--- src/rtl/store_write_buffer.sv ---
// store_write_buffer
//   Small FIFO of pending stores sitting between the store pipe and data
//   memory. Each request is checked for width/alignment, formatted into
//   word address + lane-aligned data + byte enables, and queued. The head
//   entry is presented to memory until memory accepts it.
//
// Ports
//   i_clk, i_rst              clock, async active-high reset
//   i_storeValid/Addr/Data/Src store request (Src: 000 sb, 001 sh, 010 sw)
//   o_storeReady              room for a request (count < DEPTH)
//   o_memValid/Addr/WriteData/ByteEn  head entry to memory, zero when empty
//   i_memReady                memory takes the head entry this cycle
//   o_fault                   one-cycle pulse after a rejected request
//   o_count                   number of valid entries
module store_write_buffer #(
    parameter int DEPTH = 4
) (
    input  logic                     i_clk,
    input  logic                     i_rst,
    input  logic                     i_storeValid,
    input  logic [31:0]              i_storeAddr,
    input  logic [31:0]              i_storeData,
    input  logic [2:0]               i_storeSrc,
    output logic                     o_storeReady,
    output logic                     o_memValid,
    output logic [31:0]              o_memAddr,
    output logic [31:0]              o_memWriteData,
    output logic [3:0]               o_memByteEn,
    input  logic                     i_memReady,
    output logic                     o_fault,
    output logic [$clog2(DEPTH):0]   o_count
);

    localparam int PW = $clog2(DEPTH);
    localparam logic [PW:0] CAP = (PW+1)'(DEPTH);

    typedef struct packed {
        logic [29:0] wordAddr;
        logic [31:0] data;
        logic [3:0]  byteEn;
    } entry_t;

    // Storage is not reset; pointers and count alone define validity.
    entry_t entries [DEPTH];

    logic [PW-1:0] headPtr, tailPtr;
    logic [PW:0]   count;
    logic          fault;

    entry_t newEntry, headEntry;
    logic   legalWidth, aligned, offered, accept, reject, dequeue;

    // Request decode and lane formatting
    always_comb begin
        newEntry.wordAddr = i_storeAddr[31:2];
        newEntry.data     = i_storeData;
        newEntry.byteEn   = 4'b1111;
        legalWidth        = 1'b0;
        aligned           = 1'b0;
        case (i_storeSrc)
            3'b000: begin
                legalWidth      = 1'b1;
                aligned         = 1'b1;
                newEntry.data   = {4{i_storeData[7:0]}};
                newEntry.byteEn = 4'b0001 << i_storeAddr[1:0];
            end
            3'b001: begin
                legalWidth      = 1'b1;
                aligned         = ~i_storeAddr[0];
                newEntry.data   = {2{i_storeData[15:0]}};
                newEntry.byteEn = 4'b0011 << i_storeAddr[1:0];
            end
            3'b010: begin
                legalWidth      = 1'b1;
                aligned         = (i_storeAddr[1:0] == 2'b00);
            end
            default: ;
        endcase
    end

    // Ready comes from registered count only: a full buffer never takes a
    // request in the same cycle memory drains one.
    assign o_storeReady = (count < CAP);
    assign offered      = i_storeValid & o_storeReady;
    assign accept       = offered & legalWidth & aligned;
    assign reject       = offered & ~(legalWidth & aligned);
    assign o_memValid   = (count != '0);
    assign dequeue      = o_memValid & i_memReady;

    always_ff @(posedge i_clk or posedge i_rst) begin
        if (i_rst) begin
            headPtr <= '0;
            tailPtr <= '0;
            count   <= '0;
            fault   <= 1'b0;
        end else begin
            fault <= reject;
            if (accept)  tailPtr <= tailPtr + PW'(1);
            if (dequeue) headPtr <= headPtr + PW'(1);
            case ({accept, dequeue})
                2'b10:   count <= count + (PW+1)'(1);
                2'b01:   count <= count - (PW+1)'(1);
                default: count <= count;
            endcase
        end
    end

    always_ff @(posedge i_clk) begin
        if (accept) entries[tailPtr] <= newEntry;
    end

    assign headEntry      = entries[headPtr];
    assign o_memAddr      = o_memValid ? {headEntry.wordAddr, 2'b00} : 32'd0;
    assign o_memWriteData = o_memValid ? headEntry.data : 32'd0;
    assign o_memByteEn    = o_memValid ? headEntry.byteEn : 4'd0;
    assign o_fault        = fault;
    assign o_count        = count;

endmodule

--- config.mk ---
export PLATFORM = asap7
export DESIGN_NAME = store_write_buffer
export DESIGN_NICKNAME = d
export VERILOG_FILES = /design/src/rtl/store_write_buffer.sv
export SDC_FILE = /design/constraint.sdc
export NUM_CORES = 1
export LEC_CHECK = 0
export BUFFER_PORTS_ARGS = -buffer_cell BUFx2_ASAP7_75t_R
export CORE_MARGIN = 2
export CORE_UTILIZATION = 48
export CORNER = BC
export DETAILED_ROUTE_END_ITERATION = 16
export GPL_TIMING_DRIVEN = 0
export PLACE_DENSITY = 0.67
export SKIP_LAST_GASP = 1
export SLEW_MARGIN = 20
export SYNTH_ARGS = -nofsm -noshare
export SYNTH_HDL_FRONTEND = slang
export SYNTH_SLANG_ARGS = --single-unit
--- constraint.sdc ---
# times in ps, capacitances in fF
create_clock -name i_clk -period 210 [get_ports i_clk]
set_input_delay 10.5 -clock i_clk [delete_from_list [all_inputs] [get_ports i_clk]]
set_output_delay 10.5 -clock i_clk [all_outputs]
set_load 1 [all_outputs]
==> metrics.cfg, run 1 <==
[critical_path]
crit_type = flip-flop to output pin
crit_family = buffers and inverters
required_ps = 200
path_cells = BUFx6f -> BUFx12f -> BUFx12f -> NAND2x1 -> OA211x2 -> OA21x2 -> BUFx2
cp_common_cell = BUFx12f
cp-start-kind = flip-flop
crit_path_end_kind = output pin
r2r-start = o_count[2]
worstPathMaxFanout = 10
regToRegSetupSlack_ps = -36
reg2reg_depth = 10
worstPathArrival_ps = 246
cp_slowest_cell = DFFASRHQNx1
worstReg2RegEnd = entries[3][54]
slowest_delay_ps = 43
cp_num_buf_inv = 4

[clock_tree]
cts.sinks = 272
cts_root_buffer = BUFx4
clockBufferDepth = 3
clk_latency_ps = 72
clk_pin_slew_ps = 14
tritoncts = built
htreeDepth = 2
cts_made_buffers = 34

[global_routing]
grt_pass1_wl_mm = 8.56
grt_max_degree = 12
grt_pass1_vias = 14900
grtUsageTotal = 0.116
grt.overflow.total = 0

[power]
vdd_ir_drop_max_uv = 13500
total_power_mw = 12.5
p_leak_nw = 181
p_per_area_nw_per_um2 = 47200

[logic_synthesis]
synth_comb_area_leader = compound AO/OA/AOI/OAI gates
synth_cell_types = 30
seq_area_frac_synth = 0.403
syn-instance-count = 1588
synth_fa_ha_area_frac = 0
synth-simple-area-share = 0.170
synth-compound-area-share = 0.319
yosysWarnings = 1
synthesis.area_um2 = 199
avgSynthCellArea_um2 = 0.125
ys_ff_latch = 272
yosys.area_share.xor_xnor = 0.00484

[cells_and_area]
area_growth_pct = 32.8
nets = 2193
fin_util = 0.652
final_area_um2 = 264
drive_gt1_frac = 0.523
antennaDiodeCount = 0

[drt]
dr.pass1.iters = 4
via_per_inst = 7.43
ant_nets = 0
wl_m4_um = 705
routed_wl_mm = 6.15
drt_iter0_drc = 332
wl_per_cell_um = 2.68
wl_m2_mm = 2.19
vias = 17100
dr_wl_m3_mm = 3.06
drc = 0

[hold_path]
worstHoldPathCells = 6
hold_start = i_storeAddr[17]
min_to = entries[0][51]
hp-class = input pin to flip-flop

[die]
coreArea_um2 = 405
dieArea_um2 = 593
floorplan.initialDensity = 0.491
die_h_um = 24.3
die_x_um = 24.3
num_rows = 74
io_pins = 145

[timing]
slew_violations = 0
setup_ws_ps = -47.0
finalHoldViolCount = 0
period_needed_ps = 257
max-slew-margin-rel = 0.771
grt_setup_unrepaired = true
finalSetupViolations = 307
max_freq_ghz = 3.89
tightest_slew_ps = 73.3
period_share = 1.22
skew_ps = 4.12

[place]
dpl_worst_slack_ps = -20.0
routabilityCongestion = 0.584
place_area_um2 = 213
portBuffers = 133
dp_hpwl_mm = 3.94

[run]
drv_cap = 0

[run_status]
status = complete, but fails checks
violations = negative setup slack

[registers in the layout (all words and copies together), names as in the netlist]
signal   cells
o_fault      1
entries    264
o_count      3
tailPtr      2
headPtr      2
[where the power goes]
group / internal (mW) / switching (mW)
sequential: 3.70 / 0.573
clock: 1.03 / 0.747
combinational: 3.56 / 2.86
total: 8.28 / 4.18
[cells by family after synthesis]
family	after synthesis
buffers and inverters	340
DFF	272
other	2
xor gates and xnor gates	6
and+or+nand+nor	381
AOI/OAI and AO/OA	587
[per-layer routing]
layer / share of wire / track usage
M2: 0.36 / 0.255
M3: 0.50 / 0.243
M4: 0.11 / 0.0336
M5: 0.032 / 0.0290
M6: 0 / 0
M7: 0 / 0
[repair_timing]
| item | CTS | global route |
|---|---|---|
| hold buffers | 263 | 5 |
| setup buffers | 18 | 38 |
| hold endpoints to repair | 279 | 5 |
| gates resized for setup | 193 | 156 |
| gates cloned | 11 | 27 |
| setup endpoints to repair | 257 | 321 |
| pin swaps | 11 | 36 |
[cell usage after synthesis]
master       count  share of area
DFFHQNx1       264           0.39
OA21x2         214           0.11
INVx1          190          0.042
NAND2x1        145          0.064
OA211x2        141          0.083
BUFx2          120          0.044
AO21x1         101          0.044
OR3x1           97          0.043
AOI21x1         95          0.056
AND3x1          52          0.023
NOR2x1          42          0.018
AND2x2          26          0.011
OAI21x1         26          0.015
BUFx3           19         0.0084
OR2x2           10         0.0044
DFFASRHQNx1      8          0.015
OA31x2           8         0.0088
XNOR2x2          6         0.0048
BUFx4f           5         0.0029
BUFx6f           4         0.0029
AND4x1           2         0.0010
AOI211x1         2         0.0018
BUFx12f          2         0.0026
NAND3x1          2         0.0016
OR5x1            2         0.0012
AND5x2           1         0.0015
NOR3x1           1        0.00081
OR4x1            1        0.00051
TIEHIx1          1        0.00022
TIELOx1          1        0.00022
[layout by cell type (no fill, tap or decap), drive strengths merged, types with 2 or more instances in the layout]
cell,synthesis,layout
BUF,150,702
DFFHQN,264,264
OA21,214,214
INV,190,190
NAND2,145,145
OA211,141,141
AO21,101,101
OR3,97,97
AOI21,95,95
AND3,52,52
NOR2,42,42
OAI21,26,26
AND2,26,26
OR2,10,10
OA31,8,8
DFFASRHQN,8,8
TIEHI,1,8
XNOR2,6,6
AOI211,2,2
TIELO,1,2
NAND3,2,2
OR5,2,2
AND4,2,2
[worst register-to-register path: stages, from the launching register on]
cell	delay, ps
DFFASRHQNx1	45
BUFx6f	17
BUFx6f	14
BUFx6f	13
AND2x4	13
AND5x2	31
BUFx6f	20
AND2x4	23
BUFx4	28
BUFx12f	17
OA21x2	17
[stage by stage]
step / std cells / setup TNS (ps) / hold slack [ps]
after CTS: 2231 / -3738 / 0.0000347
after floorplan: 1596 / 0 / 7.77
after detailed placement: 1877 / -2645 / 21.9
final: 2296 / -7270 / 2.60
after global placement: 1877 / -2699 / 21.4
after global routing: 2296 / -8827 / 0.0391
[area by class of cell]
type                       instances  area (µm²)
tap                              148        4.32
inverter                         190        8.37
tie                               10       0.437
clock buffer                      62        8.89
buffer                           146        20.7
fill                            2152         141
sequential                       272        80.0
multi-input combinational        974        99.3
timing repair buffer             494        41.9
[how the worst max path moves through the flow]
stage | from | end | cells after the start
5_1_grt | headPtr[0] | o_memByteEn[3] | 7
2_1_floorplan | o_count[2] | entries[3][45] | 7
4_1_cts | headPtr[0] | o_memAddr[26] | 7
3_5_place_dp | o_count[2] | entries[2][64] | 7
3_3_place_gp | o_count[2] | entries[2][64] | 7
6_report | headPtr[0] | o_memWriteData[15] | 7
Power figures use the tool's default switching activity.
==> run 2: changes to the inputs <==
Settings changed: HOLD_SLACK_MARGIN set to 8.0.
==> run 2 against run 1 <==
The flow still finishes with violations (negative setup slack). Power up 0.23%. Core utilization up 0.85 points. Cell count increased by 2.0%. Critical path depth shrank 1. First-iteration DRC count up 11%. Clock power about the same. Sequential share of layout area fell by 0.39 points. Critical endpoint unchanged. Highest routed layer unchanged. Via count rose by 1.3%. Combinational power barely moved. Largest cell class unchanged. Critical path type unchanged.
==> metrics.cfg, run 2 (synthesis gave the netlist of run 1 again) <==
[critical_path]
reg2reg_depth = 10  ; unchanged
cp_num_buf_inv = 4  ; unchanged
worstPathMaxFanout = 11  ; +1
crit_family = buffers and inverters
path_cells = BUFx6f -> BUFx12f -> BUFx3 -> OA211x2 -> OA21x2 -> BUFx2
path_depth = 6  ; -1
cp_slowest_cell = DFFASRHQNx1
worstPathArrival_ps = 245  ; about the same
slowest_delay_ps = 43  ; about the same
cp-start-kind = flip-flop
crit_path_end_kind = output pin
crit_type = flip-flop to output pin
required_ps = 200  ; about the same

[global_routing]
grtUsageTotal = 0.117  ; +0.000802
grt_pass1_vias = 15100  ; +1.5%
grt_max_degree = 12  ; unchanged
grt.overflow.total = 0  ; unchanged
grt_pass1_wl_mm = 8.64  ; +0.95%

[cells_and_area]
layout.cells.non_filler = 2341  ; +2.0%
num-fill-cells = 2137  ; -0.70%
nets = 2238  ; +2.1%
top_register = entries
largest_reg_flops = 264  ; unchanged
drive_gt1_frac = 0.533  ; +0.00978
antennaDiodeCount = 0  ; unchanged
layout_common_cells = 500 x BUFx2, 264 x DFFHQNx1, 214 x OA21x2, 189 x INVx1, 141 x OA211x2
mostFrequentLayoutCell = BUFx2
area_growth_pct = 34.6

[timing]
setup_ws_ps = -45.6  ; +1.34 ps
tightest_slew_ps = 72.4  ; -0.893 ps
max-slew-margin-rel = 0.774  ; +0.00279
grt_setup_unrepaired = true
hold_ws_ps = 11.4  ; +8.81 ps
period_share = 1.22  ; -0.00639
period_needed_ps = 256  ; -1.34 ps
slew_violations = 0  ; unchanged
skew_ps = 3.71  ; -0.415 ps
final.setup.tns_ps = -7200  ; +70.0 ps
finalSetupViolations = 306  ; -0.33%
finalHoldViolCount = 0  ; unchanged
max_freq_ghz = 3.91  ; +0.52%

[die]
dieArea_um2 = 593  ; unchanged
io_pins = 145  ; unchanged
floorplan.initialDensity = 0.491  ; unchanged
die_x_um = 24.3  ; unchanged
coreArea_um2 = 405  ; unchanged
num_rows = 74  ; unchanged
die_h_um = 24.3  ; unchanged

[drt]
drc = 0  ; unchanged
drt_iter0_drc = 369  ; +11%
ant_nets = 0  ; unchanged
routed_wl_mm = 6.19  ; +0.67%
wl_per_cell_um = 2.64  ; -1.3%
via_per_inst = 7.38  ; -0.64%
dr.pass1.iters = 4  ; unchanged
vias = 17300  ; +1.3%

[run_status]
violations = negative setup slack
status = complete, but fails checks

[clock_tree]
cts_made_buffers = 34  ; unchanged
cts.sinks = 272  ; unchanged
clk_latency_ps = 72  ; about the same
htreeDepth = 2  ; unchanged
cts_root_buffer = BUFx4
clk_pin_slew_ps = 12  ; -2 ps
tritoncts = built
clockBufferDepth = 3  ; unchanged

[power]
p_per_area_nw_per_um2 = 46700  ; -1.1%
vdd_ir_drop_max_uv = 14000  ; +3.8%
p_leak_nw = 183  ; +1.2%
total_power_mw = 12.5  ; +0.23%

[place]
dp_hpwl_mm = 3.94  ; unchanged
dpl_worst_slack_ps = -20.0  ; unchanged
routabilityCongestion = 0.584  ; unchanged
portBuffers = 133  ; unchanged
dp.cells = 1877  ; unchanged

[run]
drv_cap = 0  ; unchanged

[hold_path]
hp-class = input pin to asynchronous set/reset pin

==> run 2: cell types whose count changed in the layout (fill, tap and decap cells not counted), sizes merged <==
cell	delta
BUF	+45
==> run 2: report_power, final <==
group          internal, mW  leakage (nW)  total (mW)  switching, mW
Combinational          3.58           136        6.45           2.87
Sequential             3.70          39.9        4.27          0.573
Clock                  1.03          7.37        1.77          0.745
==> run 2: layer usage <==
layer,wire length (µm),vias up,GRT usage
M4,696,160,0.0318
M2,2200,9379,0.258
M3,3110,1240,0.247
M5,182,0,0.0279
M1,-,6498,-
M6,0,0,0
M7,0,-,0
==> run 2: tightest hold or removal path, cell delays in order <==
cell and delay (ps):
BUFx2 10, BUFx2 12, BUFx2 12, BUFx2 12, BUFx2 12, BUFx2 12
INVx1 5, BUFx2 20
==> run 2: final timing paths <==
path | slack [ps] | to | start
max | -46 | o_memWriteData[15] | headPtr[0]
min | 11 | o_count[2] | i_rst
max reg2reg | -34 | entries[3][54] | o_count[2]
min reg2reg | 36 | entries[2][11] | entries[2][11]
max in group asynchronous | 182 | o_fault | i_rst
min in group i_clk | 12 | entries[0][31] | i_storeData[27]
==> run 2: repair_timing <==
action,CTS,global route
pin swaps,11,37
gates cloned,11,27
setup buffers,18,41
endpoints found under the hold margin,279,0
hold buffers,310,0
resized for setup,193,154
setup endpoints to repair,257,321
==> run 2: through the flow <==
step	cell area [µm²]	utilization
6_report	267	0.661
3_3_place_gp	213	0.527
3_5_place_dp	213	0.527
4_1_cts	254	0.629
5_1_grt	267	0.661
2_1_floorplan	199	-
==> run 2: cell type report <==
type                    count  area, µm²  share of cell area
inverters                 190       8.37              0.0313
flip-flops and latches    272       80.0               0.299
tie cells                  10      0.437             0.00164
well taps                 148       4.32              0.0161
multi-input cells         974       99.3               0.371
clock buffers              62       8.89              0.0333
repair buffers            539       45.4               0.170
plain buffers             146       20.7              0.0773
==> run 3: changes to the inputs <==
Clock period 210 ps to 240 ps, I/O delays scaled along.
==> run 3 against run 2 <==
The run still ends with negative setup slack unresolved. Via count down 3.8%. Register-to-register slack better by 32 ps. Hold slack worse by 0.19 ps. Power down 14%. Critical path depth unchanged. Die area unchanged. Critical path type unchanged. Largest power group unchanged.
==> metrics.cfg, run 3 (synthesis gave the netlist of run 1 again) <==
[clock_tree]
cts_root_buffer = BUFx4
clk_pin_slew_ps = 13  ; about the same
clk_latency_ps = 72  ; about the same
tritoncts = built
cts_made_buffers = 34  ; unchanged
htreeDepth = 2  ; unchanged
clockBufferDepth = 3  ; unchanged
cts.sinks = 272  ; unchanged

[die]
die_x_um = 24.3  ; unchanged
num_rows = 74  ; unchanged
io_pins = 145  ; unchanged
floorplan.initialDensity = 0.491  ; unchanged
coreArea_um2 = 405  ; unchanged
die_h_um = 24.3  ; unchanged
dieArea_um2 = 593  ; unchanged

[power]
p_comb_frac = 0.510  ; -0.006
total_power_mw = 10.8  ; -14%
p_sw_frac = 0.334  ; -0.000965
clockPowerShare = 0.144  ; +0.002
vdd_ir_drop_max_uv = 11700  ; -17%
internal_power_mw = 7.18  ; -13%
p_per_area_nw_per_um2 = 42900  ; -8.1%
p_leak_nw = 156  ; -15%
switching_power_mw = 3.61  ; -14%
power_frac_seq = 0.346  ; +0.004

[drt]
wl_m2_mm = 2.10  ; -4.6%
routed_wl_mm = 5.84  ; -5.6%
highest_layer = M5
drt_iter0_drc = 328  ; -11%
dr.pass1.iters = 4  ; unchanged
vias = 16600  ; -3.8%
dr_wl_m3_mm = 2.88  ; -7.1%
wl_per_cell_um = 2.58  ; -2.3%
wl_m4_um = 662  ; -4.9%
drc = 0  ; unchanged
via_per_inst = 7.35  ; -0.43%
ant_nets = 0  ; unchanged

[hold_path]
hp-class = input pin to flip-flop

[global_routing]
grtUsageTotal = 0.116  ; -0.000887
grt_pass1_wl_mm = 8.57  ; -0.83%
grt_max_degree = 12  ; unchanged
grt_pass1_vias = 14900  ; -0.96%
grt.overflow.total = 0  ; unchanged

[timing]
finalHoldViolCount = 0  ; unchanged
skew_ps = 3.81  ; +0.106 ps
tightest_slew_ps = 72.8  ; +0.403 ps
period_needed_ps = 257
grt_setup_unrepaired = true
period_share = 1.07
max-slew-margin-rel = 0.772  ; -0.00126
max_freq_ghz = 3.90
final.setup.tns_ps = -890  ; +6310 ps
slew_violations = 0  ; unchanged
finalSetupViolations = 77  ; -75%
setup_ws_ps = -16.7  ; +28.9 ps

[place]
place_area_um2 = 213  ; unchanged
routabilityCongestion = 0.584  ; unchanged
portBuffers = 133  ; unchanged
dp_hpwl_mm = 3.94  ; unchanged

[cells_and_area]
largest_reg_flops = 264  ; unchanged
top_register = entries
area_growth_pct = 26.5
mostFrequentLayoutCell = BUFx2
num-fill-cells = 2252  ; +5.4%
layout_common_cells = 517 x BUFx2, 264 x DFFHQNx1, 214 x OA21x2, 189 x INVx1, 141 x OA211x2
regArea_um2 = 80.0  ; unchanged
drive_gt1_frac = 0.513  ; -0.0196
antennaDiodeCount = 0  ; unchanged
multiInputGateArea_um2 = 98.8  ; -0.51%
nets = 2160  ; -3.5%
final_area_um2 = 251  ; -6.0%

[critical_path]
cp-start-kind = flip-flop
worstPathArrival_ps = 245  ; about the same
required_ps = 228  ; +28 ps
crit_path_end_kind = output pin
worstPathMaxFanout = 11  ; unchanged
crit_type = flip-flop to output pin

[run_status]
violations = negative setup slack
status = complete, but fails checks

[run]
drv_cap = 0  ; unchanged

==> run 3: changes by cell type in the layout (fill, tap and decap cells not counted), moves of 3 or more <==
cell and delta:
AND2x2 +3, BUFx3 -14, BUFx4 -8, NAND2x2 -3, AND2x4 -3, BUFx6f -38
NAND2x1 +3, BUFx2 +17, BUFx12f -35
==> run 3: timing repair <==
item / in CTS / in global routing
setup buffers: 4 / 3
gates cloned: 5 / 2
hold endpoints to repair: 279 / 0
endpoints found under the setup margin: 67 / 79
pin swaps: 4 / 15
hold buffers: 310 / 0
resized for setup: 118 / 41
==> run 3: per-stage QoR <==
stage                     hold WS [ps]   util  setup WS, ps  instances
after floorplan                   9.27      -          36.8       1596
after detailed placement          23.4  0.527          9.96       1877
after global placement            22.9  0.527          7.97       1877
after CTS                         9.08  0.617         -14.1       2258
after global routing              9.48  0.621         -24.9       2263
final                             11.2  0.621         -16.7       2263
==> run 3: layout make-up <==
type,count,area share
Tap cell,148,0.0172
Tie cell,10,0.00174
Sequential cell,272,0.318
Multi-Input combinational cell,974,0.393
Inverter,190,0.0333
Timing Repair Buffer,457,0.137
Clock buffer,62,0.0354
Buffer,150,0.0642
==> run 3: power groups by stage <==
stage	Sequential [mW]	Clock, mW	Combinational, mW
finish	3.73	1.55	5.51
global route	3.77	1.61	5.74
CTS	3.73	1.55	5.39
detailed placement	3.79	0	4.81
global placement	3.78	0	4.80
floorplan	3.74	0	3.80
==> run 3: per-layer routing <==
metal  vias up  GRT usage
M3        1087      0.243
M4         146     0.0323
M7           -          0
M1        6342          -
M5           0     0.0291
M6           0          0
M2        9054      0.256
==> run 3: worst paths after layout <==
| path | slack, ps | end | cells after the start | start |
|---|---|---|---|---|
| max | -17 | o_memAddr[4] | 6 | headPtr[0] |
| min | 11 | headPtr[1] | 6 | i_memReady |
| max reg2reg | -1 | entries[0][13] | 9 | o_count[2] |
| min reg2reg | 36 | entries[2][11] | 1 | entries[2][11] |
| max in group asynchronous | 211 | headPtr[0] | 8 | i_rst |
| min in group asynchronous | 13 | o_count[2] | 8 | i_rst |
==> run 3: worst max-delay path, stage by stage (launching register included) <==
cell         delay (ps)
DFFASRHQNx1          43
BUFx6f               19
BUFx12f              17
BUFx3                25
OA211x2              25
OA21x2               18
BUFx2                14
